`src/rtl/io_bus_arbiter.sv`:
```
// Two-requester round-robin arbiter for the shared peripheral bus.
// The winning command is latched at grant; every output is registered.
module io_bus_arbiter #(
  parameter int unsigned TIMEOUT = 16
) (
  input  logic        clk,
  input  logic        reset,
  input  logic        m0_req,
  input  logic        m0_write,
  input  logic [31:0] m0_address,
  input  logic [31:0] m0_write_value,
  input  logic [2:0]  m0_data_size,
  output logic        m0_ack,
  output logic [31:0] m0_read_value,
  output logic        m0_error,
  input  logic        m1_req,
  input  logic        m1_write,
  input  logic [31:0] m1_address,
  input  logic [31:0] m1_write_value,
  input  logic [2:0]  m1_data_size,
  output logic        m1_ack,
  output logic [31:0] m1_read_value,
  output logic        m1_error,
  output logic        p_valid,
  output logic        p_write,
  output logic [31:0] p_address,
  output logic [31:0] p_write_value,
  output logic [2:0]  p_data_size,
  input  logic        p_ready,
  input  logic [31:0] p_read_value
);

  localparam int unsigned CW = $clog2(TIMEOUT);
  localparam logic [CW-1:0] CNT_LAST = CW'(TIMEOUT - 1);

  typedef enum logic [1:0] {IDLE, ACCESS, RESP} state_t;

  state_t        state_q, state_d;
  logic          owner_q, owner_d;
  logic          last_q, last_d;
  logic [CW-1:0] cnt_q, cnt_d;
  logic          p_valid_q, p_valid_d;
  logic          p_write_q, p_write_d;
  logic [31:0]   p_addr_q, p_addr_d;
  logic [31:0]   p_wdata_q, p_wdata_d;
  logic [2:0]    p_size_q, p_size_d;
  logic          m0_ack_q, m0_ack_d, m1_ack_q, m1_ack_d;
  logic [31:0]   m0_rd_q, m0_rd_d, m1_rd_q, m1_rd_d;
  logic          m0_err_q, m0_err_d, m1_err_q, m1_err_d;

  logic          grant;
  logic          finish;
  logic [31:0]   cap_val;
  logic          cap_err;

  always_comb begin
    state_d   = state_q;
    owner_d   = owner_q;
    last_d    = last_q;
    cnt_d     = cnt_q;
    p_valid_d = p_valid_q;
    p_write_d = p_write_q;
    p_addr_d  = p_addr_q;
    p_wdata_d = p_wdata_q;
    p_size_d  = p_size_q;
    m0_ack_d  = 1'b0;
    m1_ack_d  = 1'b0;
    m0_rd_d   = m0_rd_q;
    m1_rd_d   = m1_rd_q;
    m0_err_d  = m0_err_q;
    m1_err_d  = m1_err_q;
    grant     = 1'b0;
    finish    = 1'b0;
    cap_val   = '0;
    cap_err   = 1'b0;

    case (state_q)
      IDLE: begin
        if (m0_req || m1_req) begin
          // On a tie the requester that did not win last time goes next.
          grant     = (m0_req && m1_req) ? ~last_q : m1_req;
          owner_d   = grant;
          last_d    = grant;
          cnt_d     = '0;
          p_valid_d = 1'b1;
          p_write_d = grant ? m1_write       : m0_write;
          p_addr_d  = grant ? m1_address     : m0_address;
          p_wdata_d = grant ? m1_write_value : m0_write_value;
          p_size_d  = grant ? m1_data_size   : m0_data_size;
          state_d   = ACCESS;
        end
      end
      ACCESS: begin
        if (p_ready) begin
          finish  = 1'b1;
          cap_val = p_write_q ? '0 : p_read_value;
        end else if (cnt_q == CNT_LAST) begin
          finish  = 1'b1;
          cap_err = 1'b1;
        end else begin
          cnt_d = cnt_q + CW'(1);
        end
        if (finish) begin
          p_valid_d = 1'b0;
          state_d   = RESP;
          if (owner_q) begin
            m1_ack_d = 1'b1;
            m1_rd_d  = cap_val;
            m1_err_d = cap_err;
          end else begin
            m0_ack_d = 1'b1;
            m0_rd_d  = cap_val;
            m0_err_d = cap_err;
          end
        end
      end
      RESP: state_d = IDLE;
      default: state_d = IDLE;
    endcase
  end

  always_ff @(posedge clk) begin
    if (reset) begin
      state_q   <= IDLE;
      owner_q   <= 1'b0;
      last_q    <= 1'b1;
      cnt_q     <= '0;
      p_valid_q <= 1'b0;
      p_write_q <= 1'b0;
      p_addr_q  <= '0;
      p_wdata_q <= '0;
      p_size_q  <= '0;
      m0_ack_q  <= 1'b0;
      m1_ack_q  <= 1'b0;
      m0_rd_q   <= '0;
      m1_rd_q   <= '0;
      m0_err_q  <= 1'b0;
      m1_err_q  <= 1'b0;
    end else begin
      state_q   <= state_d;
      owner_q   <= owner_d;
      last_q    <= last_d;
      cnt_q     <= cnt_d;
      p_valid_q <= p_valid_d;
      p_write_q <= p_write_d;
      p_addr_q  <= p_addr_d;
      p_wdata_q <= p_wdata_d;
      p_size_q  <= p_size_d;
      m0_ack_q  <= m0_ack_d;
      m1_ack_q  <= m1_ack_d;
      m0_rd_q   <= m0_rd_d;
      m1_rd_q   <= m1_rd_d;
      m0_err_q  <= m0_err_d;
      m1_err_q  <= m1_err_d;
    end
  end

  assign m0_ack        = m0_ack_q;
  assign m0_read_value = m0_rd_q;
  assign m0_error      = m0_err_q;
  assign m1_ack        = m1_ack_q;
  assign m1_read_value = m1_rd_q;
  assign m1_error      = m1_err_q;
  assign p_valid       = p_valid_q;
  assign p_write       = p_write_q;
  assign p_address     = p_addr_q;
  assign p_write_value = p_wdata_q;
  assign p_data_size   = p_size_q;

endmodule

```
`config.mk`:
```
export PLATFORM = ihp-sg13g2
export DESIGN_NAME = io_bus_arbiter
export DESIGN_NICKNAME = d
export VERILOG_FILES = /design/src/rtl/io_bus_arbiter.sv
export SDC_FILE = /design/constraint.sdc
export NUM_CORES = 1
export LEC_CHECK = 0
export BUFFER_PORTS_ARGS = -buffer_cell sg13g2_buf_2
export CORE_MARGIN = 20
export CORE_UTILIZATION = 40
export CTS_BUF_LIST = sg13g2_buf_4 sg13g2_buf_8
export DETAILED_ROUTE_END_ITERATION = 12
export PLACE_DENSITY = 0.7
export SLEW_MARGIN = 20
export SYNTH_ARGS = -nofsm -noshare
export SYNTH_HDL_FRONTEND = slang
export SYNTH_SLANG_ARGS = --single-unit
```
`constraint.sdc`:
```
create_clock -name clk -period 1.1 [get_ports clk]
set_input_delay 0.055 -clock clk [delete_from_list [all_inputs] [get_ports clk]]
set_output_delay 0.055 -clock clk [all_outputs]
set_load 0.03 [all_outputs]
```
`ihp-sg13g2_excerpts/config.mk`:
```
# Excerpt of ihp-sg13g2/config.mk
# A value set with ?= is a default, which the design's own settings replace.
export DONT_USE_CELLS += \
sg13g2_lgcp_1 \
sg13g2_sighold \
sg13g2_slgcp_1 \
sg13g2_dfrbp_2
export MIN_ROUTING_LAYER    ?= Metal2
export MAX_ROUTING_LAYER    ?= Metal5
```
`ihp-sg13g2_excerpts/tech.lef`:
```
# Excerpt of ihp-sg13g2/lef/sg13g2_tech.lef
LAYER Metal2
  TYPE ROUTING ;
  DIRECTION VERTICAL ;
  PITCH 0.48 ;
  WIDTH 0.20 ;
END Metal2
LAYER Metal3
  TYPE ROUTING ;
  DIRECTION HORIZONTAL ;
  PITCH 0.42 ;
  WIDTH 0.20 ;
END Metal3
LAYER Metal4
  TYPE ROUTING ;
  DIRECTION VERTICAL ;
  PITCH 0.48 ;
  WIDTH 0.20 ;
END Metal4
LAYER Metal5
  TYPE ROUTING ;
  DIRECTION HORIZONTAL ;
  PITCH 0.42 ;
  WIDTH 0.20 ;
END Metal5
# Excerpt of ihp-sg13g2/lef/sg13g2_stdcell.lef
SITE CoreSite
  CLASS CORE ;
  SIZE 0.48 BY 3.78 ;
END CoreSite
```
`ihp-sg13g2_excerpts/setRC.tcl`:
```
# Excerpt of ihp-sg13g2/setRC.tcl
# kohm/um and pF/um, for estimates until the routed wires are extracted.
set_layer_rc -layer Metal2 -resistance 2.53519E-03 -capacitance 1.69121E-04
set_layer_rc -layer Metal3 -resistance 1.54329E-03 -capacitance 1.82832E-04
set_layer_rc -layer Metal4 -resistance 6.31424E-04 -capacitance 1.66454E-04
set_layer_rc -layer Metal5 -resistance 6.84051E-04 -capacitance 8.57431E-05
set_wire_rc -signal -resistance 2.07259E-03 -capacitance 1.73072E-04
set_wire_rc -clock -resistance 2.48603E-03 -capacitance 1.44812E-04
```
`ihp-sg13g2_excerpts/cells.lib`:
```
/* Parts of the Liberty data used for synthesis and timing (excerpt, values as in the source). It
   holds, for a selection of cell families, the type with the most instances after synthesis of run
   1. It also covers part of the worst setup path after layout of run 1. Delay tables are given for
   some arcs of that path, cut to the rows and columns near its slews and loads. Of an arc's
   conditions, only those that set its delay on the path are kept. The other tables are samples, cut
   to their first index points. Everything else is left out. */
/* ihp-sg13g2/lib/sg13g2_stdcell_typ_1p20V_25C.lib */
library (sg13g2_stdcell_typ_1p20V_25C) {
  delay_model : table_lookup;
  capacitive_load_unit (1,pf);
  leakage_power_unit : "1pW";
  time_unit : "1ns";
  voltage_unit : "1V";
  nom_temperature : 25;
  nom_voltage : 1.2;
  operating_conditions (sg13g2_stdcell_typ_1p20V_25C) {
    process : 1;
    temperature : 25;
    voltage : 1.2;
  }
  lu_table_template (TIMING_DELAY_7x7ds1) {
    variable_1 : input_net_transition;
    variable_2 : total_output_net_capacitance;
  }
  power_lut_template (passive_POWER_7x1ds1) {
    variable_1 : input_transition_time;
  }
  cell (sg13g2_a21oi_1) {
    area : 9.072;
    cell_leakage_power : 114.477;
    pin (Y) {
      direction : "output";
      function : "!((A1*A2)+B1)";
      timing () {
        related_pin : "B1";
        timing_sense : negative_unate;
        timing_type : combinational;
        when : "(A1 * !A2)";
        cell_rise (TIMING_DELAY_7x7ds1) {
          index_1 ("0.0186, 0.0966, 0.174");
          index_2 ("0.001, 0.0234");
          values ( \
            "0.0442518, 0.177882", \
            "0.0714742, 0.213119", \
            "0.0880628, 0.246723" \
          );
        }
      }
    }
    pin (A1) {
      direction : "input";
      capacitance : 0.00301392;
    }
    pin (A2) {
      direction : "input";
      capacitance : 0.00304949;
    }
    pin (B1) {
      direction : "input";
      capacitance : 0.00287829;
    }
  }
  cell (sg13g2_buf_2) {
    area : 9.072;
    pin (X) {
      direction : "output";
      function : "A";
      timing () {
        related_pin : "A";
        timing_sense : positive_unate;
        timing_type : combinational;
        cell_rise (TIMING_DELAY_7x7ds1) {
          index_1 ("0.0186, 0.0966");
          index_2 ("0.001, 0.0468");
          values ( \
            "0.0560683, 0.126202", \
            "0.0935084, 0.164723" \
          );
        }
      }
    }
    pin (A) {
      direction : "input";
      capacitance : 0.00261926;
    }
  }
  cell (sg13g2_buf_8) {
    area : 23.5872;
    pin (X) {
      direction : "output";
      function : "A";
      timing () {
        related_pin : "A";
        timing_sense : positive_unate;
        timing_type : combinational;
        cell_rise (TIMING_DELAY_7x7ds1) {
          index_1 ("0.0186, 0.0966");
          index_2 ("0.001, 0.1872, 0.312");
          values ( \
            "0.0558704, 0.128711, 0.172578", \
            "0.0936785, 0.167695, 0.211413" \
          );
        }
      }
    }
    pin (A) {
      direction : "input";
      capacitance : 0.00856578;
    }
  }
  cell (sg13g2_dfrbpq_1) {
    area : 48.9888;
    cell_leakage_power : 510.516;
    pin (Q) {
      direction : "output";
      function : "IQ";
      timing () {
        related_pin : "CLK";
        timing_sense : non_unate;
        timing_type : rising_edge;
        cell_fall (TIMING_DELAY_7x7ds1) {
          index_1 ("0.0186, 0.0966");
          index_2 ("0.001, 0.0234, 0.039");
          values ( \
            "0.154285, 0.209118, 0.243731", \
            "0.191894, 0.246853, 0.281603" \
          );
        }
      }
    }
    pin (CLK) {
      direction : "input";
      capacitance : 0.00276968;
      internal_power () {
        rise_power (passive_POWER_7x1ds1) {
          index_1 ("0.0186, 0.0966, 0.174");
          values ( \
            "0.0110468, 0.0106605, 0.0106869" \
          );
        }
      }
    }
    pin (D) {
      direction : "input";
      capacitance : 0.00141962;
    }
    pin (RESET_B) {
      direction : "input";
      capacitance : 0.00508666;
    }
    ff (IQ,IQN) {
      clear : "RESET_B'";
      clocked_on : "CLK";
      next_state : "D";
    }
  }
  cell (sg13g2_inv_1) {
    area : 5.4432;
    cell_leakage_power : 63.0032;
    pin (Y) {
      direction : "output";
      function : "!(A)";
    }
    pin (A) {
      direction : "input";
      capacitance : 0.00286745;
    }
  }
  cell (sg13g2_nand2_2) {
    area : 10.8864;
    cell_leakage_power : 160.595;
    pin (Y) {
      direction : "output";
      function : "!(A*B)";
    }
    pin (A) {
      direction : "input";
      capacitance : 0.00559162;
    }
    pin (B) {
      direction : "input";
      capacitance : 0.00571313;
    }
  }
  cell (sg13g2_nor2_1) {
    area : 7.2576;
    pin (Y) {
      direction : "output";
      function : "!(A+B)";
      timing () {
        related_pin : "B";
        timing_sense : negative_unate;
        timing_type : combinational;
        cell_rise (TIMING_DELAY_7x7ds1) {
          index_1 ("0.0186, 0.0966, 0.174");
          index_2 ("0.001, 0.0234, 0.039");
          values ( \
            "0.0354437, 0.167884, 0.257977", \
            "0.0583183, 0.203188, 0.293381", \
            "0.0706742, 0.236449, 0.327929" \
          );
        }
      }
    }
    pin (A) {
      direction : "input";
      capacitance : 0.00304068;
    }
    pin (B) {
      direction : "input";
      capacitance : 0.00291906;
    }
  }
  cell (sg13g2_nor2b_2) {
    area : 12.7008;
    pin (Y) {
      direction : "output";
      function : "!(A+!B_N)";
      timing () {
        related_pin : "B_N";
        timing_sense : positive_unate;
        timing_type : combinational;
        cell_rise (TIMING_DELAY_7x7ds1) {
          index_1 ("0.0966, 0.174");
          index_2 ("0.001, 0.0468, 0.078");
          values ( \
            "0.116584, 0.252127, 0.34221", \
            "0.14183, 0.278166, 0.368214" \
          );
        }
      }
    }
    pin (A) {
      direction : "input";
      capacitance : 0.00567165;
    }
    pin (B_N) {
      direction : "input";
      capacitance : 0.00268047;
    }
  }
  cell (sg13g2_o21ai_1) {
    area : 9.072;
    cell_leakage_power : 126.64;
    pin (Y) {
      direction : "output";
      function : "!((A1+A2)*B1)";
      timing () {
        related_pin : "A2";
        timing_sense : negative_unate;
        timing_type : combinational;
        cell_fall (TIMING_DELAY_7x7ds1) {
          index_1 ("0.0186, 0.0966");
          index_2 ("0.001, 0.0234, 0.039");
          values ( \
            "0.0393224, 0.133673, 0.19786", \
            "0.0625656, 0.168741, 0.233757" \
          );
        }
      }
    }
    pin (A1) {
      direction : "input";
      capacitance : 0.00337155;
    }
    pin (A2) {
      direction : "input";
      capacitance : 0.0033406;
    }
    pin (B1) {
      direction : "input";
      capacitance : 0.00320963;
    }
  }
}
```
[The excerpt's cells in the synthesized netlist of run 1]
Cells by type
  o21ai_1: number 205, area of all instances 1859.8 µm²
  dfrbpq_1: number 145, area of all instances 7103.4 µm²
  a21oi_1: number 76, area of all instances 689.5 µm²
  inv_1: number 67, area of all instances 364.7 µm²
  nand2_2: number 60, area of all instances 653.2 µm²
  buf_2: number 24, area of all instances 217.7 µm²
  buf_8: number 16, area of all instances 377.4 µm²
  nor2_1: number 12, area of all instances 87.1 µm²
  other types (17): number 130, area of all instances 1422.5 µm²
  total: number 735, area of all instances 12775.2 µm²

[Worst setup path after layout of run 1, arc by arc]
Extracted parasitics: loads include the wires, and delays are computed at the effective capacitance, not at the whole load.
Launch
  path type: register to register
  launch clock arrival: 0.2957 ns
Arcs
  dfrbpq_1: pins CLK->Q, edges rise->fall, wire delay to the input 0.0000 ns, slew at the input 0.0243 ns, load capacitance 0.0136 pF, arc delay 0.1879 ns, output arrival 0.4836 ns
  nor2_1: pins B->Y, edges fall->rise, wire delay to the input 0.0001 ns, slew at the input 0.0500 ns, load capacitance 0.0105 pF, arc delay 0.1031 ns, output arrival 0.5868 ns
  nor2b_2: pins B_N->Y, edges rise->rise, wire delay to the input 0.0002 ns, slew at the input 0.1052 ns, load capacitance 0.0096 pF, arc delay 0.1448 ns, output arrival 0.7318 ns
  buf_8: pins A->X, edges rise->rise, wire delay to the input 0.0001 ns, slew at the input 0.0602 ns, load capacitance 0.0627 pF, arc delay 0.0997 ns, output arrival 0.8316 ns
  buf_2: pins A->X, edges rise->rise, wire delay to the input 0.0016 ns, slew at the input 0.0444 ns, load capacitance 0.0352 pF, arc delay 0.1208 ns, output arrival 0.9540 ns
  buf_2: pins A->X, edges rise->rise, wire delay to the input 0.0006 ns, slew at the input 0.0809 ns, load capacitance 0.0255 pF, arc delay 0.1239 ns, output arrival 1.0785 ns
  o21ai_1: pins A2->Y, edges rise->fall, wire delay to the input 0.0002 ns, slew at the input 0.0627 ns, load capacitance 0.0040 pF, arc delay 0.0659 ns, output arrival 1.1446 ns
  a21oi_1: pins B1->Y, edges fall->rise, wire delay to the input 0.0000 ns, slew at the input 0.0468 ns, load capacitance 0.0043 pF, arc delay 0.0742 ns, output arrival 1.2189 ns
End of the path
  data arrival time: 1.2189 ns
  required time: 1.2706 ns
  setup slack: 0.0517 ns

==> results of run 1 <==
kinds of logic after synthesis:
group,count (synthesis),share of synthesized area (%)
AO/OA/AOI/OAI,350,26.8
flip-flops,145,55.6
buffers and inverters,133,9.10
AND/OR/NAND/NOR,105,8.27
multiplexers,1,0.142
other,1,0.0568
synthesized netlist by cell type, types with 4 or more instances:
library cell    n  area, um^2
nand2_2        60         653
buf_8          16         377
nor2_1         12        87.1
a21o_1         68         864
buf_2          24         218
a21oi_1        76         689
buf_1          24         174
dfrbpq_1      145        7100
nand2_1        13        94.3
nor2b_1         4        36.3
o21ai_1       205        1860
inv_1          67         365
flip-flops by register name, indices dropped and copies added (netlist names):
signal and count:
m1_ack 1, m0_error 1, p_valid 1, m0_read_value 32
m1_error 1, last_q 1, p_write 1, p_write_value 32
p_data_size 3, owner_q 1, m0_ack 1, cnt_q 4
m1_read_value 32, state_q 2, p_address 32
per-stage QoR:
| step | hold WS, ns | power, mW | cells | instance area [um^2] |
|---|---|---|---|---|
| floorplan | 0.144 | 8.79 | 879 | 13800 |
| global placement | 0.224 | 9.58 | 1229 | 17000 |
| detailed placement | 0.228 | 9.60 | 1229 | 17000 |
| CTS | 0.000152 | 14.8 | 1377 | 19600 |
| global route | 0.00204 | 15.3 | 1395 | 19800 |
| finish | 0.0101 | 14.8 | 1395 | 19800 |
worst register-to-register path: cells and delay by family, from the launching register on:
kind	cells	stage delay (ns)
buffers and inverters	3	0.34
and+or+nand+nor	2	0.25
DFF	1	0.19
AOI/OAI and AO/OA	2	0.14
final cells by class:
type,instances,area share (%)
tie,145,5.31
inverter,67,1.86
sequential,145,35.9
clock buffer,49,5.83
multi-input combinational,456,22.8
timing repair buffer,518,27.9
clock inverter,15,0.412
layer usage:
layer / share of wire [%] / vias up
Metal4: 2.4 / 0
Metal2: 50 / 3169
Metal3: 47 / 141
Metal5: 0 / -
Metal1: - / 3774
worst min path at each step:
stage,to
after floorplan,m0_read_value[10]$_SDFFE_PP0P_
after global placement,m1_read_value[5]$_SDFFE_PP0P_
after detailed placement,m0_read_value[25]$_SDFFE_PP0P_
after CTS,p_address[30]$_SDFFE_PP0P_
after global routing,p_address[18]$_SDFFE_PP0P_
final,p_address[22]$_SDFFE_PP0P_
timing repair:
| action | in CTS | in global routing |
|---|---|---|
| hold buffers | 84 | 2 |
| endpoints found under the hold margin | 103 | 1 |
| gates resized for setup | 0 | 23 |
| setup buffers | 0 | 16 |
| setup endpoints to repair | 0 | 77 |
power groups by stage:
stage	logic, mW	clock network (mW)	registers (mW)
5_1_grt	2.24	5.33	7.75
4_1_cts	2.02	5.07	7.73
6_report	2.07	4.99	7.72
3_3_place_gp	1.81	0	7.77
3_5_place_dp	1.82	0	7.78
2_1_floorplan	0.717	0	8.07
==> out/qor.txt, run 1 <==
outcome = finished, violations left
failing checks = max-fanout violations
Pint = 11.8 mW
vias in the first global route = 7,444
vias per cell = 5.08
CP max-delay cell = dfrbpq_1
fill count = 1,554
Worst Setup End Kind = flop
Sequential Power Share = 52.2%
crit path to = p_address[5]$_SDFFE_PP0P_
Peak Freq = 0.954 GHz
CP arrival = 1.22 ns
Worst R2R Start = state_q[0]$_SDFFE_PP0P_
CP Class = flop to flop
Setup WS post-layout = 0.0517 ns
worst-path fanout max = 8
max-fanout violation count = 1
Synthesis Warnings = 1
Tapcells = 0
grt ovf = 0
fraction of layout instances using a drive strength above 1 = 34.9%
Final Critical Period = 1.05 ns
grt peak-use layer = Metal2
post-route ant nets = 0
Layout area overhead = 55.1%
P per Cell Area = 746 nW/um^2
Core Rows = 46
CP cell instances = nor2_1 -> nor2b_2 -> buf_8 -> buf_2 -> buf_2 -> o21ai_1 -> a21oi_1
Hold Path Class = primary input to flop
hold wc startpoint = m1_address[22]
Metal2 Track Usage GR = 22.9%
Mapped Avg Cell Area = 17.4 um^2
DR pass1 iterations = 4
RSZ-0062 raised after global routing = true
GRT Total Usage = 9.67%
CTS tree = done
core area = 31,000 um^2
Skew-Pair Late Insertion Delay = 0.30 ns
Switch Pwr = 3.00 mW
Sum Neg Setup Slack = 0 ns
Clk pwr share = 33.8%
WP depth = 7
worst slew pin tran = 0.194 ns
starting DRC count in detailed routing = 287
Worst setup startpoint = state_q[0]$_SDFFE_PP0P_
reg2reg setup slack = 0.05 ns
Cells on Worst Hold Path = 3
r2r worst-path depth = 7
Buf/Inv on CP = 3
sequential area share after synthesis = 55.6%
root buffer cell = buf_8
Setup Skew = 0.00385 ns
Startpoint Class = flop
main flop type after synthesis = dfrbpq_1
initial core utilization = 41.3%
final worst-path cycle share = 95.3%
Final Setup Violations = 0
Netlist Area Pre-Place = 12,800 um^2
post-synth cell types = 25
Metal3 Use GR = 16.4%
Max Cap Violations = 0
Routed Metal4 length = 865 um
pin count of the biggest net entering global routing = 17
Die W = 219 um
Final Wtd Congestion = 0.638
DR WL Metal3 = 16,900 um
Synth Register Bits = 145
Reg area = 7110 um^2
Slew Viols, Final = 0
via count = 7,084
Ports = 310
diode count = 0
GR Util Metal4 = 0.110%
I/O Buffers = 309
Nets = 1,555
DRT Metal2 WL = 17,800 um
Worst slew margin = 92.3%
first-pass GRT wire length = 52,500 um
slowest stage delay, CP = 0.19 ns
Synth Instances = 735
Die Area = 47,800 um^2
multi-input logic area = 4520 um^2
DPL Wire Length = 27,100 um
most common cell after layout, fill and taps aside = buf_2
CP top delay family = buffers and inverters
Max clock buf depth = 3
drt wl/cell = 25.5 um
DRC errors left = 0
most frequent cells in the layout = 341 x buf_2, 205 x o21ai_1, 145 x tiehi
CTS Buf Count = 49
most frequent CP cell = buf_2
Leak Pwr = 856 nW
Routed WL = 35,500 um
initial antenna violation count = 0
Final Util = 64.0%
clock-pin slew on the worst setup and hold paths = 0.02 ns
die height = 219 um
CTS Sinks = 145
required time worst endpoint = 1.27 ns
Logic pwr share = 14.0%
maximum VDD drop = 0.0139 V
worst r2r dst = p_address[5]$_SDFFE_PP0P_
H-tree level count = 5
Sw Ratio = 20.3%
Setup WS pre-CTS = 0.0178 ns
Hold Vio Cnt, Final = 0
(Power assumes the default switching activity.)
==> run 2: changes to the inputs <==
==> constraint.sdc (replaced) <==
create_clock -name clk -period 1.1 [get_ports clk]
set_input_delay 0.165 -clock clk [delete_from_list [all_inputs] [get_ports clk]]
set_output_delay 0.165 -clock clk [all_outputs]
set_load 0.03 [all_outputs]
==> run 2 against run 1 <==
Against the previous run:
- the flow still finishes with violations (max-fanout violations)
- via count shrank 6.9%
- non-clock buffer count shrank 88
- cell count shrank 6.3%
- final area shrank 6.5%
- clock skew grew 0.0034 ns
- maximum frequency grew 2.7%
- die area is the same
- power shrank 0.63%
- largest cell class unchanged
==> out/qor.txt, run 2 (synthesis gave the netlist of run 1 again) <==
DR pass1 iterations = 4
Slew Viols, Final = 0
total power = 14.7 mW
DRC errors left = 0
most frequent cells in the layout = 333 x buf_2, 205 x o21ai_1, 145 x tiehi
Final Setup Violations = 0
starting DRC count in detailed routing = 229
CP Class = flop to flop
Worst R2R Start = state_q[1]$_SDFFE_PP0P_
CP arrival = 1.18 ns
Peak Freq = 0.980 GHz
Final Critical Period = 1.02 ns
Hold Vio Cnt, Final = 0
non-filler instance count after layout = 1,307
Startpoint Class = flop
I/O Buffers = 309
Die W = 219 um
quantity of hold-fixing buffers added after cts = 0
Max Cap Violations = 0
Worst slew margin = 91.8%
Worst Setup End Kind = flop
Nets = 1,467
Hold Path Class = primary input to flop
GR Util Metal4 = 0.193%
H-tree level count = 5
outcome = finished, violations left
Routed WL = 33,900 um
root buffer cell = buf_8
max-fanout violation count = 1
grt peak-use layer = Metal2
via count = 6,598
Ports = 310
drt wl/cell = 25.9 um
GRT Total Usage = 9.34%
post-route ant nets = 0
final worst-path cycle share = 92.8%
die height = 219 um
required time worst endpoint = 1.26 ns
clock-pin slew on the worst setup and hold paths = 0.03 ns
Die Area = 47,800 um^2
initial antenna violation count = 0
Leak Pwr = 906 nW
Core Rows = 46
pin count of the biggest net entering global routing = 17
failing checks = max-fanout violations
Metal3 Use GR = 16.5%
most common cell after layout, fill and taps aside = buf_2
Setup Skew = 0.00723 ns
core area = 31,000 um^2
Max clock buf depth = 3
grt ovf = 0
CTS tree = done
worst slew pin tran = 0.205 ns
Placed Cells = 1,243
fill count = 1,672
Tapcells = 0
Final Wtd Congestion = 0.633
hold wc startpoint = p_read_value[17]
Post CTS Setup Buffer Count = 0
Skew-Pair Late Insertion Delay = 0.30 ns
fraction of layout instances using a drive strength above 1 = 37.6%
Layout area overhead = 45.1%
maximum VDD drop = 0.0211 V
vias in the first global route = 7,156
worst-path fanout max = 6
Metal2 Track Usage GR = 21.1%
CTS Sinks = 145
P per Cell Area = 793 nW/um^2
initial core utilization = 41.3%
Worst setup startpoint = state_q[1]$_SDFFE_PP0P_
diode count = 0
vias per cell = 5.05
first-pass GRT wire length = 50,100 um
DPL Wire Length = 27,600 um
CTS Buf Count = 49
[run 2: where the power goes]
group	internal [mW]	total, mW	switching (mW)
sequential	7.59	7.73	0.133
combinational	0.794	1.93	1.13
clock	3.30	5.04	1.74
[run 2: path summary, 6_finish.rpt]
path,endpoint,slack (ns),depth (start not counted)
setup / recovery,cnt_q[2]$_SDFFE_PP0P_,0.08,5
hold / removal,m0_read_value[17]$_SDFFE_PP0P_,0.03,3
setup reg to reg,cnt_q[2]$_SDFFE_PP0P_,0.08,5
hold reg to reg,m0_error$_SDFFE_PP0P_,0.29,2
[run 2: metal layers]
metal,routed length [um],up-vias
Metal3,16700,70
Metal1,-,3592
Metal5,0,-
Metal2,16600,2936
Metal4,538,0
[run 2: worst max-delay path, stage by stage, from the launching register on]
cell,delay (ns)
dfrbpq_1,0.19
nand2b_2,0.14
buf_1,0.13
nor2_1,0.14
nand3_1,0.11
a221oi_1,0.17
[run 2: layout make-up]
cell class | count | area (um^2) | area share (%)
Clock buffer | 49 | 1160 | 6.23
Multi-Input combinational cell | 456 | 4510 | 24.3
Tie cell | 145 | 1050 | 5.68
Inverter | 67 | 365 | 1.97
Sequential cell | 145 | 7110 | 38.3
Timing Repair Buffer | 430 | 4270 | 23.0
Clock inverter | 15 | 81.6 | 0.440
[run 2: stage by stage]
step	utilization, %	hold slack (ns)	worst slack, ns	cell area (um^2)	setup TNS (ns)
floorplan	-	0.254	0.0765	13800	0
global placement	55.7	0.270	0.0334	17200	0
detailed placement	55.8	0.278	-0.0841	17300	-0.474
CTS	59.8	0.00269	0.0299	18500	0
global route	59.9	0.0000164	-0.000702	18500	-0.00189
finish	59.9	0.0286	0.0792	18500	0
[run 2: what timing repair did]
action,CTS,global route
setup endpoints to repair,7,46
gates cloned,0,0
pin swaps,0,1
resized for setup,3,7
==> run 3: changes to the inputs <==
--- a/config.mk
+++ b/config.mk
@@ -6,11 +6,14 @@
 export NUM_CORES = 1
 export LEC_CHECK = 0
 export BUFFER_PORTS_ARGS = -buffer_cell sg13g2_buf_2
+export CELL_PAD_IN_SITES_DETAIL_PLACEMENT = 1
+export CELL_PAD_IN_SITES_GLOBAL_PLACEMENT = 1
 export CORE_MARGIN = 20
-export CORE_UTILIZATION = 40
+export CORE_UTILIZATION = 35
 export CTS_BUF_LIST = sg13g2_buf_4 sg13g2_buf_8
+export CTS_CLUSTER_SIZE = 7
 export DETAILED_ROUTE_END_ITERATION = 12
-export PLACE_DENSITY = 0.7
+export PLACE_DENSITY_LB_ADDON = 0.1
 export SLEW_MARGIN = 20
 export SYNTH_ARGS = -nofsm -noshare
 export SYNTH_HDL_FRONTEND = slang
==> run 3 against run 2 <==
Against the previous run:
- the run still ends with max-fanout violations unresolved
- non-clock buffer count grew 13
- register-to-register slack lost 0.02 ns
- routed wire length grew 9.8%
- maximum frequency decreased by 2.2%
- utilization down 7.0 points
- clock skew about the same
- sequential power about the same
- critical path depth is 2 higher
- hold slack improved by 0.0012 ns
- flip-flop and latch count unchanged
- cell count increased by 0.99%
- critical endpoint is now m0_read_value[31]$_SDFFE_PP0P_
==> out/qor.txt, run 3 (synthesis gave the netlist of run 1 again) <==
fraction of layout instances using a drive strength above 1 = 37.1%
Ports = 310
DR WL Metal3 = 17,300 um
CTS Buf Count = 49
max-fanout violation count = 1
Skew-Pair Late Insertion Delay = 0.31 ns
Cells on Worst Hold Path = 3
RSZ-0062 raised after global routing = true
worst-path fanout max = 7
Peak Freq = 0.958 GHz
failing checks = max-fanout violations
core area = 35,300 um^2
r2r worst-path depth = 7
CP max-delay cell = dfrbpq_1
clock-pin slew on the worst setup and hold paths = 0.03 ns
Worst R2R Start = state_q[0]$_SDFFE_PP0P_
CP cell instances = buf_1 -> nor2b_2 -> nand2_1 -> o21ai_1 -> buf_8 -> buf_2 -> o21ai_1
Die W = 231 um
Final Setup Violations = 0
Die Area = 53,400 um^2
maximum VDD drop = 0.00864 V
Startpoint Class = flop
grt ovf = 0
first-pass GRT wire length = 54,900 um
via count = 6,644
outcome = finished, violations left
hold endpoint = m1_read_value[28]$_SDFFE_PP0P_
Routed WL = 37,200 um
starting DRC count in detailed routing = 256
Max clock buf depth = 3
I/O Buffers = 309
Routed Metal4 length = 516 um
CP arrival = 1.23 ns
Setup WS post-layout = 0.0558 ns
drt wl/cell = 28.2 um
Setup Skew = 0.00724 ns
die height = 231 um
Slew Viols, Final = 0
Setup WS pre-CTS = -0.122 ns
CP Class = flop to flop
Hold Path Class = primary input to flop
required time worst endpoint = 1.28 ns
Final Util = 52.8%
most common cell after layout, fill and taps aside = buf_2
Worst slew margin = 92.1%
Core Rows = 49
Worst Setup End Kind = flop
Final Critical Period = 1.04 ns
GRT Total Usage = 9.10%
DRC errors left = 0
vias in the first global route = 7,558
Max Cap Violations = 0
H-tree level count = 5
Nets = 1,480
Final Wtd Congestion = 0.611
slowest stage delay, CP = 0.18 ns
DRT Metal2 WL = 19,400 um
DR pass1 iterations = 4
worst slew pin tran = 0.197 ns
hold wc startpoint = p_read_value[28]
most frequent cells in the layout = 329 x buf_2, 205 x o21ai_1, 145 x tiehi
post-route ant nets = 0
P per Cell Area = 791 nW/um^2
vias per cell = 5.03
CTS tree = done
Tapcells = 0
reg2reg setup slack = 0.06 ns
Leak Pwr = 1040 nW
diode count = 0
most frequent CP cell = o21ai_1
pin count of the biggest net entering global routing = 17
initial antenna violation count = 0
Hold Vio Cnt, Final = 0
Sum Neg Setup Slack = 0 ns
final worst-path cycle share = 94.9%
CTS Sinks = 145
initial core utilization = 36.2%
Layout area overhead = 46.0%
worst r2r dst = m0_read_value[31]$_SDFFE_PP0P_
root buffer cell = buf_8
DPL Wire Length = 30,600 um
## run 3: cell types whose count changed in the layout (fill, tap and decap cells not counted), sizes merged
cell         before  now
buf             479  491
dlygate4sd3       0    1
## run 3: worst max path at each step
| stage | startpoint | slack [ns] | end | depth (start not counted) |
|---|---|---|---|---|
| after floorplan | p_write$_SDFFE_PP0P_ | 0.08 | m0_read_value[10]$_SDFFE_PP0P_ | 5 |
| after global routing | state_q[0]$_SDFFE_PP0P_ | -0.04 | m0_read_value[1]$_SDFFE_PP0P_ | 7 |
| final | state_q[0]$_SDFFE_PP0P_ | 0.06 | m0_read_value[31]$_SDFFE_PP0P_ | 7 |
| after detailed placement | p_ready | -0.12 | m1_read_value[31]$_SDFFE_PP0P_ | 8 |
| after CTS | last_q$_SDFFE_PP1P_ | 0.001 | p_address[16]$_SDFFE_PP0P_ | 6 |
| after global placement | state_q[1]$_SDFFE_PP0P_ | -0.02 | p_write_value[6]$_SDFFE_PP0P_ | 7 |
## run 3: power by group
group          switching [mW]  internal [mW]  total (mW)
registers               0.128           7.59        7.72
clock network            1.77           3.30        5.07
logic                    1.16          0.806        1.97
## run 3: layout make-up
type	instances	area (um^2)
Timing Repair Buffer	443	4350
Clock inverter	15	81.6
Multi-Input combinational cell	456	4540
Fill cell	2451	16600
Clock buffer	49	1160
Tie cell	145	1050
Inverter	67	367
Sequential cell	145	7110
## run 3: per-layer routing
layer   track usage, %  share of wire [%]
Metal3            15.2                 46
Metal4               0                1.4
Metal2            21.9                 52
Metal5               0                  0
## run 3: critical path, delay by kind of cell (launching register included)
family	cells	cell delay [ns]
flip-flops	1	0.18
buffers and inverters	3	0.33
AND/OR/NAND/NOR	2	0.20
AO/OA/AOI/OAI	2	0.22
## run 3: stage by stage
step / hold slack (ns) / cells / area (um^2) / total power, mW
final: 0.0298 / 1320 / 18700 / 14.8
after global routing: 0.00182 / 1320 / 18700 / 15.3
after CTS: 0.00472 / 1316 / 18400 / 14.8
after detailed placement: 0.277 / 1252 / 17200 / 9.70
after global placement: 0.273 / 1249 / 17200 / 9.67
after floorplan: 0.254 / 879 / 13800 / 8.79
## run 3: what timing repair did
action                                  in CTS  in global routing
hold buffers                                 0                  1
pin swaps                                    1                  7
endpoints found under the setup margin      36                102
resized for setup                            8                 31
hold endpoints to repair                     0                  1
setup buffers                                0                  3
